**src/rtl/rf_wb_pkg.sv**
```systemverilog
// rf_wb_pkg: shared definitions for the register-file write-back sequencer.
//   RF_ADDR_W / RF_DATA_W : default register index / result widths
//   wb_entry_t            : queued write {rd, data} at the default widths
//   wb_state_t            : write sequencer states
package rf_wb_pkg;

    localparam int unsigned RF_ADDR_W = 5;
    localparam int unsigned RF_DATA_W = 32;

    typedef struct packed {
        logic [RF_ADDR_W-1:0] rd;
        logic [RF_DATA_W-1:0] data;
    } wb_entry_t;

    typedef enum logic [1:0] {
        IDLE    = 2'd0,
        SETUP   = 2'd1,
        STROBE  = 2'd2,
        RELEASE = 2'd3
    } wb_state_t;

endpackage

```
**src/rtl/rf_wb_fifo.sv**
```systemverilog
// rf_wb_fifo: synchronous FIFO of pending register writes {rd, data}.
// Ports:
//   clk, reset            : clock, synchronous active-high reset
//   push, push_rd/data    : enqueue request (ignored when full)
//   pop                   : dequeue request (ignored when empty)
//   full, empty           : derived from the registered count
//   head_ptr, count       : read pointer and occupancy
//   ent_rd, ent_data      : raw storage, indexed by physical slot
//   ent_valid             : per-slot occupancy mask
import rf_wb_pkg::*;

module rf_wb_fifo #(
    parameter int unsigned DEPTH  = 4,
    parameter int unsigned DATA_W = RF_DATA_W,
    parameter int unsigned ADDR_W = RF_ADDR_W,
    localparam int unsigned PTR_W = $clog2(DEPTH),
    localparam int unsigned CNT_W = PTR_W + 1
) (
    input  logic                           clk,
    input  logic                           reset,
    input  logic                           push,
    input  logic [ADDR_W-1:0]              push_rd,
    input  logic [DATA_W-1:0]              push_data,
    input  logic                           pop,
    output logic                           full,
    output logic                           empty,
    output logic [PTR_W-1:0]               head_ptr,
    output logic [CNT_W-1:0]               count,
    output logic [DEPTH-1:0][ADDR_W-1:0]   ent_rd,
    output logic [DEPTH-1:0][DATA_W-1:0]   ent_data,
    output logic [DEPTH-1:0]               ent_valid
);

    logic [PTR_W-1:0]             wr_ptr;
    logic [PTR_W-1:0]             rd_ptr;
    logic [CNT_W-1:0]             cnt;
    logic [DEPTH-1:0][ADDR_W-1:0] rd_mem;
    logic [DEPTH-1:0][DATA_W-1:0] data_mem;
    logic                         push_ok;
    logic                         pop_ok;

    assign full     = (cnt == CNT_W'(DEPTH));
    assign empty    = (cnt == '0);
    assign push_ok  = push && !full;
    assign pop_ok   = pop && !empty;
    assign head_ptr = rd_ptr;
    assign count    = cnt;
    assign ent_rd   = rd_mem;
    assign ent_data = data_mem;

    always_ff @(posedge clk) begin
        if (reset) begin
            wr_ptr <= '0;
            rd_ptr <= '0;
            cnt    <= '0;
        end else begin
            if (push_ok) wr_ptr <= wr_ptr + 1'b1;
            if (pop_ok)  rd_ptr <= rd_ptr + 1'b1;
            case ({push_ok, pop_ok})
                2'b10:   cnt <= cnt + 1'b1;
                2'b01:   cnt <= cnt - 1'b1;
                default: cnt <= cnt;
            endcase
        end
    end

    // Storage needs no reset: every consumer qualifies slots with ent_valid/count.
    always_ff @(posedge clk) begin
        if (push_ok) begin
            rd_mem[wr_ptr]   <= push_rd;
            data_mem[wr_ptr] <= push_data;
        end
    end

    // A slot is occupied when its distance from the read pointer is below the count.
    always_comb begin
        logic [PTR_W-1:0] offs;
        ent_valid = '0;
        offs      = '0;
        for (int unsigned i = 0; i < DEPTH; i++) begin
            offs         = PTR_W'(i) - rd_ptr;
            ent_valid[i] = ({1'b0, offs} < cnt);
        end
    end

endmodule

```
**src/rtl/rf_writeback.sv**
```systemverilog
// rf_writeback: write-port sequencer for the 32x32 register file.
// Accepts ALU and load results (load has priority), queues them, and
// replays each as a SETUP / STROBE / RELEASE sequence on rd, write_data
// and write_enabled so the register file sees a clean rising strobe.
// Ports:
//   clk, reset                       : clock, synchronous active-high reset
//   alu_valid/rd/data, alu_ready     : ALU result handshake
//   mem_valid/rd/data, mem_ready     : load result handshake
//   rd, write_data, write_enabled    : registered register-file write port
//   busy                             : queue non-empty or sequence in flight
//   lookup_reg, lookup_hit/data      : bypass query of pending writes
// Build option: define RF_WB_BYPASS_EN to build the bypass compare logic;
// otherwise lookup_hit and lookup_data are tied to zero.
import rf_wb_pkg::*;

module rf_writeback #(
    parameter int unsigned DEPTH  = 4,
    parameter int unsigned DATA_W = RF_DATA_W,
    parameter int unsigned ADDR_W = RF_ADDR_W
) (
    input  logic              clk,
    input  logic              reset,
    input  logic              alu_valid,
    input  logic [ADDR_W-1:0] alu_rd,
    input  logic [DATA_W-1:0] alu_data,
    output logic              alu_ready,
    input  logic              mem_valid,
    input  logic [ADDR_W-1:0] mem_rd,
    input  logic [DATA_W-1:0] mem_data,
    output logic              mem_ready,
    output logic [ADDR_W-1:0] rd,
    output logic [DATA_W-1:0] write_data,
    output logic              write_enabled,
    output logic              busy,
    input  logic [ADDR_W-1:0] lookup_reg,
    output logic              lookup_hit,
    output logic [DATA_W-1:0] lookup_data
);

    localparam int unsigned PTR_W = $clog2(DEPTH);
    localparam int unsigned CNT_W = PTR_W + 1;

    wb_state_t                    state;
    logic                         full;
    logic                         empty;
    logic [PTR_W-1:0]             head_ptr;
    logic [PTR_W-1:0]             next_ptr;
    logic [CNT_W-1:0]             count;
    logic [DEPTH-1:0][ADDR_W-1:0] ent_rd;
    logic [DEPTH-1:0][DATA_W-1:0] ent_data;
    logic [DEPTH-1:0]             ent_valid;

    logic              mem_fire;
    logic              alu_fire;
    logic              push;
    logic [ADDR_W-1:0] push_rd;
    logic [DATA_W-1:0] push_data;
    logic              pop;
    logic              more_after_pop;
    logic [ADDR_W-1:0] next_rd;
    logic [DATA_W-1:0] next_data;

    // Arbitration: load wins; ALU is only offered ready when no load is pending.
    assign mem_ready = !full;
    assign alu_ready = !full && !mem_valid;
    assign mem_fire  = mem_valid && mem_ready;
    assign alu_fire  = alu_valid && alu_ready;

    // Writes to $0 complete the handshake but never reach the queue.
    always_comb begin
        push      = 1'b0;
        push_rd   = alu_rd;
        push_data = alu_data;
        if (mem_fire) begin
            push      = (mem_rd != '0);
            push_rd   = mem_rd;
            push_data = mem_data;
        end else if (alu_fire) begin
            push = (alu_rd != '0);
        end
    end

    assign pop = (state == RELEASE);

    rf_wb_fifo #(
        .DEPTH  (DEPTH),
        .DATA_W (DATA_W),
        .ADDR_W (ADDR_W)
    ) u_fifo (
        .clk       (clk),
        .reset     (reset),
        .push      (push),
        .push_rd   (push_rd),
        .push_data (push_data),
        .pop       (pop),
        .full      (full),
        .empty     (empty),
        .head_ptr  (head_ptr),
        .count     (count),
        .ent_rd    (ent_rd),
        .ent_data  (ent_data),
        .ent_valid (ent_valid)
    );

    // The outputs are registered, so leaving RELEASE must already load the
    // entry that becomes head after the pop: the second queued entry, or the
    // one being pushed this very cycle when only the current head is queued.
    assign next_ptr       = head_ptr + 1'b1;
    assign more_after_pop = (count > CNT_W'(1)) || push;

    always_comb begin
        if (count > CNT_W'(1)) begin
            next_rd   = ent_rd[next_ptr];
            next_data = ent_data[next_ptr];
        end else begin
            next_rd   = push_rd;
            next_data = push_data;
        end
    end

    always_ff @(posedge clk) begin
        if (reset) begin
            state         <= IDLE;
            rd            <= '0;
            write_data    <= '0;
            write_enabled <= 1'b0;
        end else begin
            case (state)
                IDLE: begin
                    write_enabled <= 1'b0;
                    if (!empty) begin
                        rd         <= ent_rd[head_ptr];
                        write_data <= ent_data[head_ptr];
                        state      <= SETUP;
                    end
                end
                SETUP: begin
                    write_enabled <= 1'b1;
                    state         <= STROBE;
                end
                STROBE: begin
                    write_enabled <= 1'b0;
                    state         <= RELEASE;
                end
                RELEASE: begin
                    write_enabled <= 1'b0;
                    if (more_after_pop) begin
                        rd         <= next_rd;
                        write_data <= next_data;
                        state      <= SETUP;
                    end else begin
                        state <= IDLE;
                    end
                end
                default: begin
                    write_enabled <= 1'b0;
                    state         <= IDLE;
                end
            endcase
        end
    end

    assign busy = (state != IDLE) || !empty;

`ifdef RF_WB_BYPASS_EN
    // Walk from oldest to youngest so the last match (youngest) wins.
    always_comb begin
        logic [PTR_W-1:0] idx;
        lookup_hit  = 1'b0;
        lookup_data = '0;
        idx         = '0;
        for (int unsigned k = 0; k < DEPTH; k++) begin
            idx = head_ptr + PTR_W'(k);
            if (ent_valid[idx] && (ent_rd[idx] == lookup_reg) && (lookup_reg != '0)) begin
                lookup_hit  = 1'b1;
                lookup_data = ent_data[idx];
            end
        end
    end
`else
    logic unused_bypass;
    assign unused_bypass = ^{lookup_reg, ent_valid};
    assign lookup_hit    = 1'b0;
    assign lookup_data   = '0;
`endif

endmodule

```
**config.mk**
```make
export PLATFORM = ihp-sg13g2
export DESIGN_NAME = rf_writeback
export DESIGN_NICKNAME = d
export VERILOG_FILES = /design/src/rtl/rf_wb_pkg.sv /design/src/rtl/rf_wb_fifo.sv /design/src/rtl/rf_writeback.sv
export SDC_FILE = /design/constraint.sdc
export NUM_CORES = 1
export LEC_CHECK = 0
export BUFFER_PORTS_ARGS = -buffer_cell sg13g2_buf_2
export CORE_MARGIN = 30
export CORE_UTILIZATION = 53
export DETAILED_ROUTE_END_ITERATION = 8
export HOLD_SLACK_MARGIN = 0.02
export PLACE_DENSITY_LB_ADDON = 0.3
export SYNTH_ARGS = -nofsm -noshare
export SYNTH_HDL_FRONTEND = slang
export SYNTH_SLANG_ARGS = --single-unit
```
**constraint.sdc**
```tcl
create_clock -name clk -period 1.33 [get_ports clk]
set_input_delay 0.0665 -clock clk [delete_from_list [all_inputs] [get_ports clk]]
set_output_delay 0.0665 -clock clk [all_outputs]
set_load 0.05 [all_outputs]
```
==> metrics, run 1 <==
outcome=finished with violations; failing checks=max-fanout violations, negative setup slack; P_leak=between 900 and 1000 nW; DRT Pass-1 Iters=4; synthesized instance count=900; CTS Buf Count=between 40 and 50; DR WL Metal3=about 18000 µm; first-pass GRT wire length=just over 60000 µm; initial antenna violation count=0; Worst Hold Launch=alu_data[13]; Die Span Y=257 µm; WL/cell=30.1 µm; worst clock skew=between 0.015 and 0.02 ns; yosys warns=1; max-fanout violation count=1; Starting Density=between 50% and 60%; Clock Sinks=about 200; gr ovfl total=0; row cnt=between 50 and 60; number of diodes=0; worst-path fanout max=8; IO Port Bufs=approximately 120; Vias/cell=just under 6; Tightest Pin Transition=just over 0.3 ns; setup slack after placement=-0.232 ns; Post-Route WL=41800 µm; share of layout cells above drive strength 1=between 20% and 30%; RSZ-0062 raised after global routing=yes; Metal2 wire length=roughly 23000 µm; Final Cycle Share=105%; CP Capture Type=flip-flop; Avg Synthesized Cell Area=approximately 23 µm²; Die ar.=66200 µm²; worst hold path depth=3; synth unique cells=33; fin worst setup slack=-0.0627 ns; Tapcells=0; GRT Overall Usage=between 8 and 9%; clock-pin slew on the worst setup and hold paths=~0.03 ns; CTS tree=done; reg2reg path depth=9; io pins=between 150 and 200; Worst R2R Setup Slack=-0.06 ns; final routed DRC violation total=0; sequential share of the synthesized area=between 40% and 50%; worst slew margin relative to its limit=87.6%; fin crit period=1.39 ns; final hold slack=~0.044 ns; routed length on Metal4=850 µm; Setup TNS=-1.43 ns; maximum vdd drop=between 20 and 25 mV; root buf cell=buf_8; #FFs+latches synth=195; routed vias=slightly above 8000; Die W=between 200 and 300 µm; max frequency=0.718 GHz; clock latency on the worst-skew pair=between 0.3 and 0.4 ns; CTS Buffer Depth=3; vias in the first global route=8447; hpwl dp=32200 µm; core box area=between 30000 and 40000 µm²; end of the worst hold path=u_fifo.ent_data[109]$_DFFE_PP_; Crit path max-delay family=buffers and inverters; number of setup violations in the final report=46; critical path class=reg2reg; Max H-tree Level=5; crit path cell chain=nor2_2, a221oi_1, buf_2, nor2_2, buf_1, nor3_2, buf_2, buf_8, mux2_1; ANT nets after route=0; Worst R2R Start=u_fifo.count[1]$_SDFFE_PP0P_; Buf/Inv on CP=4; pwr/cell area=~860 nW/µm²; Arrival @ worst endpoint=between 1.5 and 2 ns; Core Util, Final=68.4%; Max-Cap Viols=0; synthesized area=20600 µm²; Worst Hold Class=in2reg; final net count=1472; gpl congestion=between 0.5 and 0.6; CP max stage cell=dfrbpq_2; CP Data Required Time=~1.6 ns; Hold Fails Final Rpt=0; Largest stage delay, worst path=around 0.19 ns; Startpoint Class=flip-flop; largest net degree at the start of global routing=17; fin. max-slew vios=0; reg2reg end=u_fifo.ent_data[53]$_DFFE_PP_; P&R area growth vs syn=28.3%; Starting DRT DRC Count=around 450
-- metal layers --
metal	global-route usage [%]	share of wire, %	vias to the layer above
Metal1	-	-	4343
Metal2	20.4	55	3650
Metal3	12.5	42	133
Metal4	0.0983	2.0	0
Metal5	0	0	-
-- per-stage QoR --
stage / area [µm²] / instances / power, mW
2_1_floorplan: 22300 / 1126 / 15.6
3_5_place_dp: 23900 / 1293 / 17.1
4_1_cts: 25700 / 1365 / 22.5
6_report: 26500 / 1390 / 22.7
5_1_grt: 26500 / 1390 / 23.6
3_3_place_gp: 23900 / 1293 / 16.9
-- logic make-up (layout without fill, tap and decap cells) --
logic type             count (synthesis)  after routing  share of synthesized area (%)
multiplexers                         262            262                           30.5
flip-flops                           195            195                           46.3
XOR/XNOR                               5              5                          0.352
other                                  2            228                         0.0704
buffers and inverters                128            392                           7.70
AO/OA/AOI/OAI                        157            157                           8.31
AND/OR/NAND/NOR                      151            151                           6.71
-- worst register-to-register path, stage by stage, from the launching register on --
cell      delay [ns]
dfrbpq_2        0.19
nor2_2          0.04
a221oi_1        0.17
buf_2           0.14
nor2_2          0.07
buf_1           0.08
nor3_2          0.17
buf_2           0.15
buf_8           0.10
mux2_1          0.16
-- power breakdown --
group,total (mW),switching (mW),internal (mW)
clock,5.36,1.78,3.58
sequential,12.1,1.11,11.0
combinational,5.27,2.26,3.01
-- area by class of cell --
type | count | area, µm²
repair buffers | 333 | 4200
inverters | 7 | 38.1
clock buffers | 49 | 1500
multi-input cells | 575 | 9490
clock inverters | 3 | 16.3
fillers | 1674 | 12200
flip-flops and latches | 195 | 9550
tie cells | 228 | 1650
-- repair_timing --
action                     CTS  global route
pin swaps                    6            17
resized for setup            8            41
hold buffers                 8            22
setup buffers               12             8
hold endpoints to repair    14            27
setup endpoints to repair  109           100
gates cloned                 0             0
-- worst max-delay path by stage --
stage | cells after the start | slack (ns) | from | end
2_1_floorplan | 8 | -0.002 | u_fifo.count[0]$_SDFFE_PP0P_ | u_fifo.ent_data[100]$_DFFE_PP_
3_3_place_gp | 9 | -0.22 | mem_rd[2] | write_data[15]$_SDFFE_PP0P_
3_5_place_dp | 9 | -0.23 | alu_rd[2] | write_data[18]$_SDFFE_PP0P_
4_1_cts | 9 | -0.01 | u_fifo.count[1]$_SDFFE_PP0P_ | u_fifo.ent_rd[6]$_DFFE_PP_
5_1_grt | 9 | -0.13 | u_fifo.count[1]$_SDFFE_PP0P_ | u_fifo.ent_data[49]$_DFFE_PP_
6_report | 9 | -0.06 | u_fifo.count[1]$_SDFFE_PP0P_ | u_fifo.ent_data[53]$_DFFE_PP_
-- synthesized netlist by cell type --
| cell type | count | area share (%) |
|---|---|---|
| tielo | 1 | 0.035 |
| buf_2 | 23 | 1.0 |
| nor2_1 | 11 | 0.39 |
| mux2_2 | 38 | 3.7 |
| buf_1 | 74 | 2.6 |
| dfrbpq_1 | 195 | 46 |
| buf_8 | 6 | 0.69 |
| a21oi_1 | 40 | 1.8 |
| nor3_2 | 4 | 0.32 |
| mux4_1 | 74 | 14 |
| and4_1 | 1 | 0.070 |
| nand2b_1 | 37 | 1.6 |
| buf_4 | 5 | 0.35 |
| a22oi_1 | 38 | 2.0 |
| xor2_1 | 1 | 0.070 |
| nand3_1 | 1 | 0.044 |
| nor4_1 | 3 | 0.16 |
| xnor2_1 | 4 | 0.28 |
| nor2_2 | 2 | 0.11 |
| or2_2 | 1 | 0.053 |
| a221oi_1 | 40 | 2.8 |
| or2_1 | 39 | 1.7 |
| mux2_1 | 150 | 13 |
| a21o_1 | 1 | 0.062 |
| nand2_1 | 8 | 0.28 |
| o21ai_1 | 38 | 1.7 |
| nor3_1 | 3 | 0.13 |
| inv_1 | 7 | 0.18 |
| nor2b_1 | 38 | 1.7 |
| tiehi | 1 | 0.035 |
| buf_16 | 13 | 2.9 |
| nand3b_1 | 1 | 0.062 |
| and2_1 | 2 | 0.088 |
-- cells in the final DEF (no fill, tap or decap), drive strengths merged, types with 10 or more instances in the layout --
master | synthesis | layout
mux4 | 74 | 74
tiehi | 1 | 195
a22oi | 38 | 38
mux2 | 188 | 188
a21oi | 40 | 40
nand2b | 37 | 37
tielo | 1 | 33
nor2 | 13 | 13
nor2b | 38 | 38
or2 | 40 | 40
inv | 7 | 10
dlygate4sd3 | 0 | 30
a221oi | 40 | 40
o21ai | 38 | 38
buf | 121 | 352
dfrbpq | 195 | 195
-- flip-flops by register name, indices dropped and copies added (netlist names) --
| name | cells |
|---|---|
| write_data | 32 |
| u_fifo.head_ptr | 2 |
| u_fifo.wr_ptr | 2 |
| rd | 5 |
| u_fifo.ent_rd | 20 |
| state | 2 |
| write_enabled | 1 |
| u_fifo.count | 3 |
| u_fifo.ent_data | 128 |
Power figures use the tool's default switching activity.
==> run 2, diff against run 1 <==
Settings changed: PLACE_DENSITY_LB_ADDON 0.3 to 0.12, SYNTH_HIERARCHICAL set to 1.
==> metrics, run 2 <==
hpwl dp=30700 µm (-4.7%); max FFs per register=128 (unchanged); clock latency on the worst-skew pair=0.37 ns (about the same); DRT Pass-1 Iters=4 (unchanged); Die Span Y=257 µm (about the same); initial antenna violation count=0 (unchanged); fin. max-slew vios=0 (unchanged); Hold Fails Final Rpt=0 (unchanged); CP max stage cell=dfrbpq_1; vias in the first global route=8820 (+4.4%); Max H-tree Level=5 (unchanged); io pins=157 (unchanged); yosys warns=4 (+3); IO Port Bufs=118 (unchanged); clock-pin slew on the worst setup and hold paths=0.03 ns (about the same); worst hold path depth=3 (unchanged); final routed DRC violation total=0 (unchanged); fin crit period=1.41 ns (+0.0151 ns); outcome=finished with violations; WL/cell=27.3 µm (-9.4%); first-pass GRT wire length=61300 µm (about the same); gpl congestion=0.546 (-0.85%); CP Data Required Time=1.58 ns (about the same); synthesized instance count=977 (+8.6%); reg2reg path depth=13 (+4); worst slew margin relative to its limit=90.1% (+2.5 points); Clock Sinks=195 (unchanged); Starting Density=53.3% (about the same); Largest stage delay, worst path=0.19 ns (about the same); fin worst setup slack=-0.0778 ns (-0.0151 ns); crit path cell chain=nor2_2, and2_2, nor2_2, and2_2, nand2_2, nand2_2, inv_4, a21oi_2, nand3b_1, buf_2, buf_8, buf_16, mux2_1; Starting DRT DRC Count=302 (-33%); Final Cycle Share=106% (+1.1 points); number of diodes=0 (unchanged); Arrival @ worst endpoint=1.66 ns (+0.02 ns); post-route cell area=26400 µm² (-0.30%); P&R area growth vs syn=28.0%; Worst Hold Class=in2reg; row cnt=52 (unchanged); critical path class=reg2reg; routed vias=8043 (-1.0%); max-fanout violation count=1 (unchanged); Hold Buf Count CTS=0 (-8); final net count=1551 (+5.4%); Setup TNS=-7.67 ns (-6.24 ns); Die ar.=66200 µm² (about the same); GRT Overall Usage=8.00% (-0.054 points); P_leak=990 nW (-0.75%); Metal2 wire length=21100 µm (-9.2%); share of layout cells above drive strength 1=20.4% (-2.7 points); Tapcells=0 (unchanged); Die W=257 µm (about the same); final hold slack=0.0531 ns (+0.00899 ns); root buf cell=buf_8; gr ovfl total=0 (unchanged); most frequent cells in the layout=mux2_1, tiehi, dfrbpq_1, buf_2, buf_1; maximum vdd drop=10.0 mV (-58%); Startpoint Class=flip-flop; Avg Synthesized Cell Area=21.1 µm² (-7.9%); synthesized area=20600 µm² (about the same); commonest non-fill, non-tap cell in the layout=mux2_1; Tightest Pin Transition=0.248 ns (-0.0618 ns); CTS tree=done; max frequency=0.710 GHz (-1.1%); worst-path fanout max=8 (unchanged); DR WL Metal3=18400 µm (+3.3%); Post-Route WL=40100 µm (-4.1%); pwr/cell area=827 nW/µm² (-3.6%); RSZ-0062 raised after global routing=yes; worst clock skew=0.00529 ns (-0.0112 ns); core box area=38700 µm² (unchanged); CP Capture Type=flip-flop; Vias/cell=5.47 (-6.4%); number of fill cells=1757 (+5.0%); CTS Buffer Depth=3 (unchanged); number of setup violations in the final report=180 (+290%); Max-Cap Viols=0 (unchanged); uppermost layer routed=Metal4; routed length on Metal4=672 µm (-21%); ANT nets after route=0 (unchanged); CTS Buf Count=49 (unchanged); Placed Area=23800 µm² (-0.43%); failing checks=max-fanout violations, negative setup slack; post-layout power=21.8 mW (-3.9%); largest net degree at the start of global routing=17 (unchanged); setup slack after placement=-0.122 ns (+0.110 ns)
-- run 2: timing repair --
| item | 4_1_cts | 5_1_grt |
|---|---|---|
| endpoints found under the setup margin | 167 | 189 |
| gates resized for setup | 42 | 27 |
| setup buffers | 13 | 11 |
| pin swaps | 14 | 21 |
-- run 2: stage by stage --
stage / cells / utilization [%]
after global placement: 1393 / 61.4
after detailed placement: 1393 / 61.4
final: 1470 / 68.2
after global routing: 1470 / 68.2
after floorplan: 1202 / -
after CTS: 1459 / 67.1
-- run 2: power breakdown --
group          total (mW)  internal [mW]  switching, mW
Clock                5.37           3.58           1.79
Combinational        4.93           2.98           1.96
Sequential           11.5           10.7          0.803
-- run 2: critical path, delay by kind of cell, from the launching register on --
kind / cells / cell delay [ns]
DFF: 1 / 0.19
muxes: 1 / 0.13
buffers and inverters: 4 / 0.32
and+or+nand+nor: 7 / 0.55
AOI/OAI and AO/OA: 1 / 0.10
-- run 2: worst paths after layout --
| kind | start | endpoint | slack [ns] |
|---|---|---|---|
| hold reg to reg | u_fifo/ent_data[62]$_DFFE_PP_ | u_fifo/ent_data[62]$_DFFE_PP_ | 0.31 |
| setup / recovery | u_fifo/count[1]$_SDFFE_PP0P_ | u_fifo/ent_rd[1]$_DFFE_PP_ | -0.08 |
| hold / removal | reset | write_data[28]$_SDFFE_PP0P_ | 0.05 |
| setup reg to reg | u_fifo/count[1]$_SDFFE_PP0P_ | u_fifo/ent_rd[1]$_DFFE_PP_ | -0.08 |
-- run 2: layout make-up --
type	count	area (µm²)	share of cell area, %
Tie cell	228	1650	6.27
Clock inverter	3	16.3	0.0619
Sequential cell	195	9550	36.2
Timing Repair Buffer	328	4370	16.6
Clock buffer	50	1510	5.73
Multi-Input combinational cell	656	9220	34.9
Inverter	10	59.9	0.227
-- run 2: routing by layer --
layer | GRT usage [%] | up-vias
Metal5 | 0 | -
Metal4 | 0 | 0
Metal3 | 13.3 | 93
Metal2 | 19.2 | 3587
Metal1 | - | 4363
==> run 3, diff against run 2 <==
Settings changed: TNS_END_PERCENT set to 30.
==> metrics, run 3 (same netlist as run 2, synthesis figures left out) <==
switching power=4.57 mW (+0.53%); number of setup violations in the final report=181 (+0.56%); final net count=1555 (+0.26%); CP Capture Type=flip-flop; fin worst setup slack=-0.0843 ns (-0.00649 ns); routed vias=8103 (+0.75%); maximum vdd drop=15.6 mV (+55%); placed cell count=1394 (+0.072%); number of diodes=0 (unchanged); Tightest Pin Transition=0.231 ns (-0.0166 ns); IO Port Bufs=118 (unchanged); clock share of power=24.8% (+0.2 points); Die Span Y=257 µm (unchanged); WL/cell=27.2 µm (-0.15%); Max-Cap Viols=0 (unchanged); fin. max-slew vios=0 (unchanged); failing checks=max-fanout violations, negative setup slack; DRT Pass-1 Iters=6 (+2); Sw Ratio=21.0% (+0.12 points); GRT Overall Usage=7.91% (-0.086 points); fin crit period=1.41 ns (+0.00649 ns); Worst R2R Start=u_fifo/count[1]$_SDFFE_PP0P_; pwr/cell area=827 nW/µm² (about the same); Post-Route WL=40200 µm (+0.12%); most frequent cells in the layout=mux2_1, tiehi, dfrbpq_1, buf_2, buf_1; Worst Hold Class=in2reg; initial antenna violation count=0 (unchanged); clock-pin slew on the worst setup and hold paths=0.03 ns (about the same); worst-path fanout max=6 (-2); commonest non-fill, non-tap cell in the layout=mux2_1; Layout Cells excl Fill=1474 (+0.27%); P_leak=999 nW (+0.94%); worst clock skew=0.00509 ns (-0.000190 ns); Tapcells=0 (unchanged); outcome=finished with violations; largest net degree at the start of global routing=17 (unchanged); Sequential Power Share=52.8% (about the same); Die ar.=66200 µm² (unchanged); CTS Buffer Depth=3 (unchanged); Max H-tree Level=5 (unchanged); max FFs per register=128 (unchanged); Hold Buf Count CTS=0 (unchanged); row cnt=52 (unchanged); root buf cell=buf_8; max frequency=0.707 GHz (-0.46%); io pins=157 (unchanged); CTS Buf Count=49 (unchanged); post-layout power=21.8 mW (about the same); Final Cycle Share=106% (+0.49 points); Starting DRT DRC Count=401 (+33%); critical path class=reg2reg; CP max stage cell=dfrbpq_1; core box area=38700 µm² (unchanged); first-pass GRT wire length=60400 µm (-1.5%); reg2reg end=u_fifo/ent_data[18]$_DFFE_PP_; gr ovfl total=0 (unchanged); Vias/cell=5.50 (+0.47%); Hold Fails Final Rpt=0 (unchanged); final hold slack=0.0362 ns (-0.0169 ns); reg2reg path depth=12 (-1); hpwl dp=30900 µm (+0.63%); CTS tree=done; Worst R2R Setup Slack=-0.08 ns (about the same); CP Data Required Time=1.58 ns (about the same); worst hold path depth=3 (unchanged); Buf/Inv on CP=4 (unchanged); crit path cell chain=nor2_2, and2_2, nor2b_2, nand2_2, nand2_2, inv_4, a21oi_2, nand3b_1, buf_2, buf_8, buf_8, mux2_1; end of the worst hold path=state[1]$_SDFFE_PP0P_; P&R area growth vs syn=27.9% (about the same); ANT nets after route=0 (unchanged); number of fill cells=1733 (-1.4%); clock latency on the worst-skew pair=0.37 ns (about the same); share of layout cells above drive strength 1=20.7% (+0.28 points); worst slew margin relative to its limit=90.8% (+0.66 points); Die W=257 µm (unchanged); max-fanout violation count=1 (unchanged); FF/Latch Area=9560 µm² (about the same); Clock Sinks=195 (unchanged); Crit path max-delay family=simple AND/OR/NAND/NOR gates; Arrival @ worst endpoint=1.66 ns (about the same); P_int=17.2 mW (-0.23%); final routed DRC violation total=0 (unchanged); Largest stage delay, worst path=0.19 ns (about the same); vias in the first global route=8610 (-2.4%); Startpoint Class=flip-flop; Worst Hold Launch=reset; gpl congestion=0.571 (+4.6%); footprint of the multi-input gates=9230 µm² (+0.14%); Setup TNS=-6.89 ns (+0.786 ns); Starting Density=53.3% (unchanged); RSZ-0062 raised after global routing=yes; Comb power frac=22.4% (-0.2 points)
==> run 3: cell count changes in the layout (fill, tap and decap cells not counted), moves of 3 or more <==
cell    previous run  this run
buf_1            112       118
buf_16            45        42
buf_2            145       142
buf_8             67        70
==> run 3: through the flow <==
| step | utilization (%) | instance area, µm² | setup WS (ns) |
|---|---|---|---|
| after floorplan | - | 22300 | -0.308 |
| after global placement | 61.5 | 23800 | -0.0920 |
| after detailed placement | 61.5 | 23800 | -0.0904 |
| after CTS | 67.0 | 25900 | -0.0853 |
| after global routing | 68.2 | 26400 | -0.165 |
| final | 68.2 | 26400 | -0.0843 |
==> run 3: how the worst max path moves through the flow <==
stage	start	slack (ns)	depth (start not counted)	to
6_report	u_fifo/count[1]$_SDFFE_PP0P_	-0.08	12	u_fifo/ent_data[18]$_DFFE_PP_
5_1_grt	u_fifo/count[1]$_SDFFE_PP0P_	-0.16	12	u_fifo/ent_data[18]$_DFFE_PP_
4_1_cts	u_fifo/count[0]$_SDFFE_PP0P_	-0.09	9	write_data[14]$_SDFFE_PP0P_
3_5_place_dp	u_fifo/count[1]$_SDFFE_PP0P_	-0.09	9	write_data[26]$_SDFFE_PP0P_
3_3_place_gp	u_fifo/count[1]$_SDFFE_PP0P_	-0.09	9	write_data[26]$_SDFFE_PP0P_
2_1_floorplan	u_fifo/count[0]$_SDFFE_PP0P_	-0.31	14	u_fifo/ent_data[64]$_DFFE_PP_
==> run 3: worst min-delay path: cells and delay by family <==
family	cells	cell delay [ns]
buffers and inverters	2	0.24
AND/OR/NAND/NOR	1	0.06
==> run 3: layout make-up <==
cell class	instances	share of cell area, %
inverters	10	0.227
repair buffers	332	16.4
flip-flops and latches	195	36.3
multi-input cells	656	35.0
clock inverters	3	0.0619
tie cells	228	6.28
clock buffers	50	5.73
==> run 3: power groups by stage <==
stage,combinational [mW],sequential (mW),clock (mW)
after floorplan,3.49,11.6,0
after global placement,4.52,11.5,0
after detailed placement,4.58,11.6,0
after CTS,4.74,11.5,5.46
after global routing,5.28,11.7,5.71
final,4.89,11.5,5.40
==> run 3: repair_timing <==
action | in CTS | in global routing
resized for setup | 36 | 36
pin swaps | 26 | 18
setup buffers | 19 | 10
endpoints found under the setup margin | 181 | 191
hold endpoints to repair | 0 | 0
==> run 3: layer usage <==
metal,vias to the layer above,GRT usage [%],wire length [µm]
Metal1,4364,-,-
Metal2,3640,19.4,21500
Metal3,99,12.9,18100
Metal4,0,0,564
Metal5,-,0,0
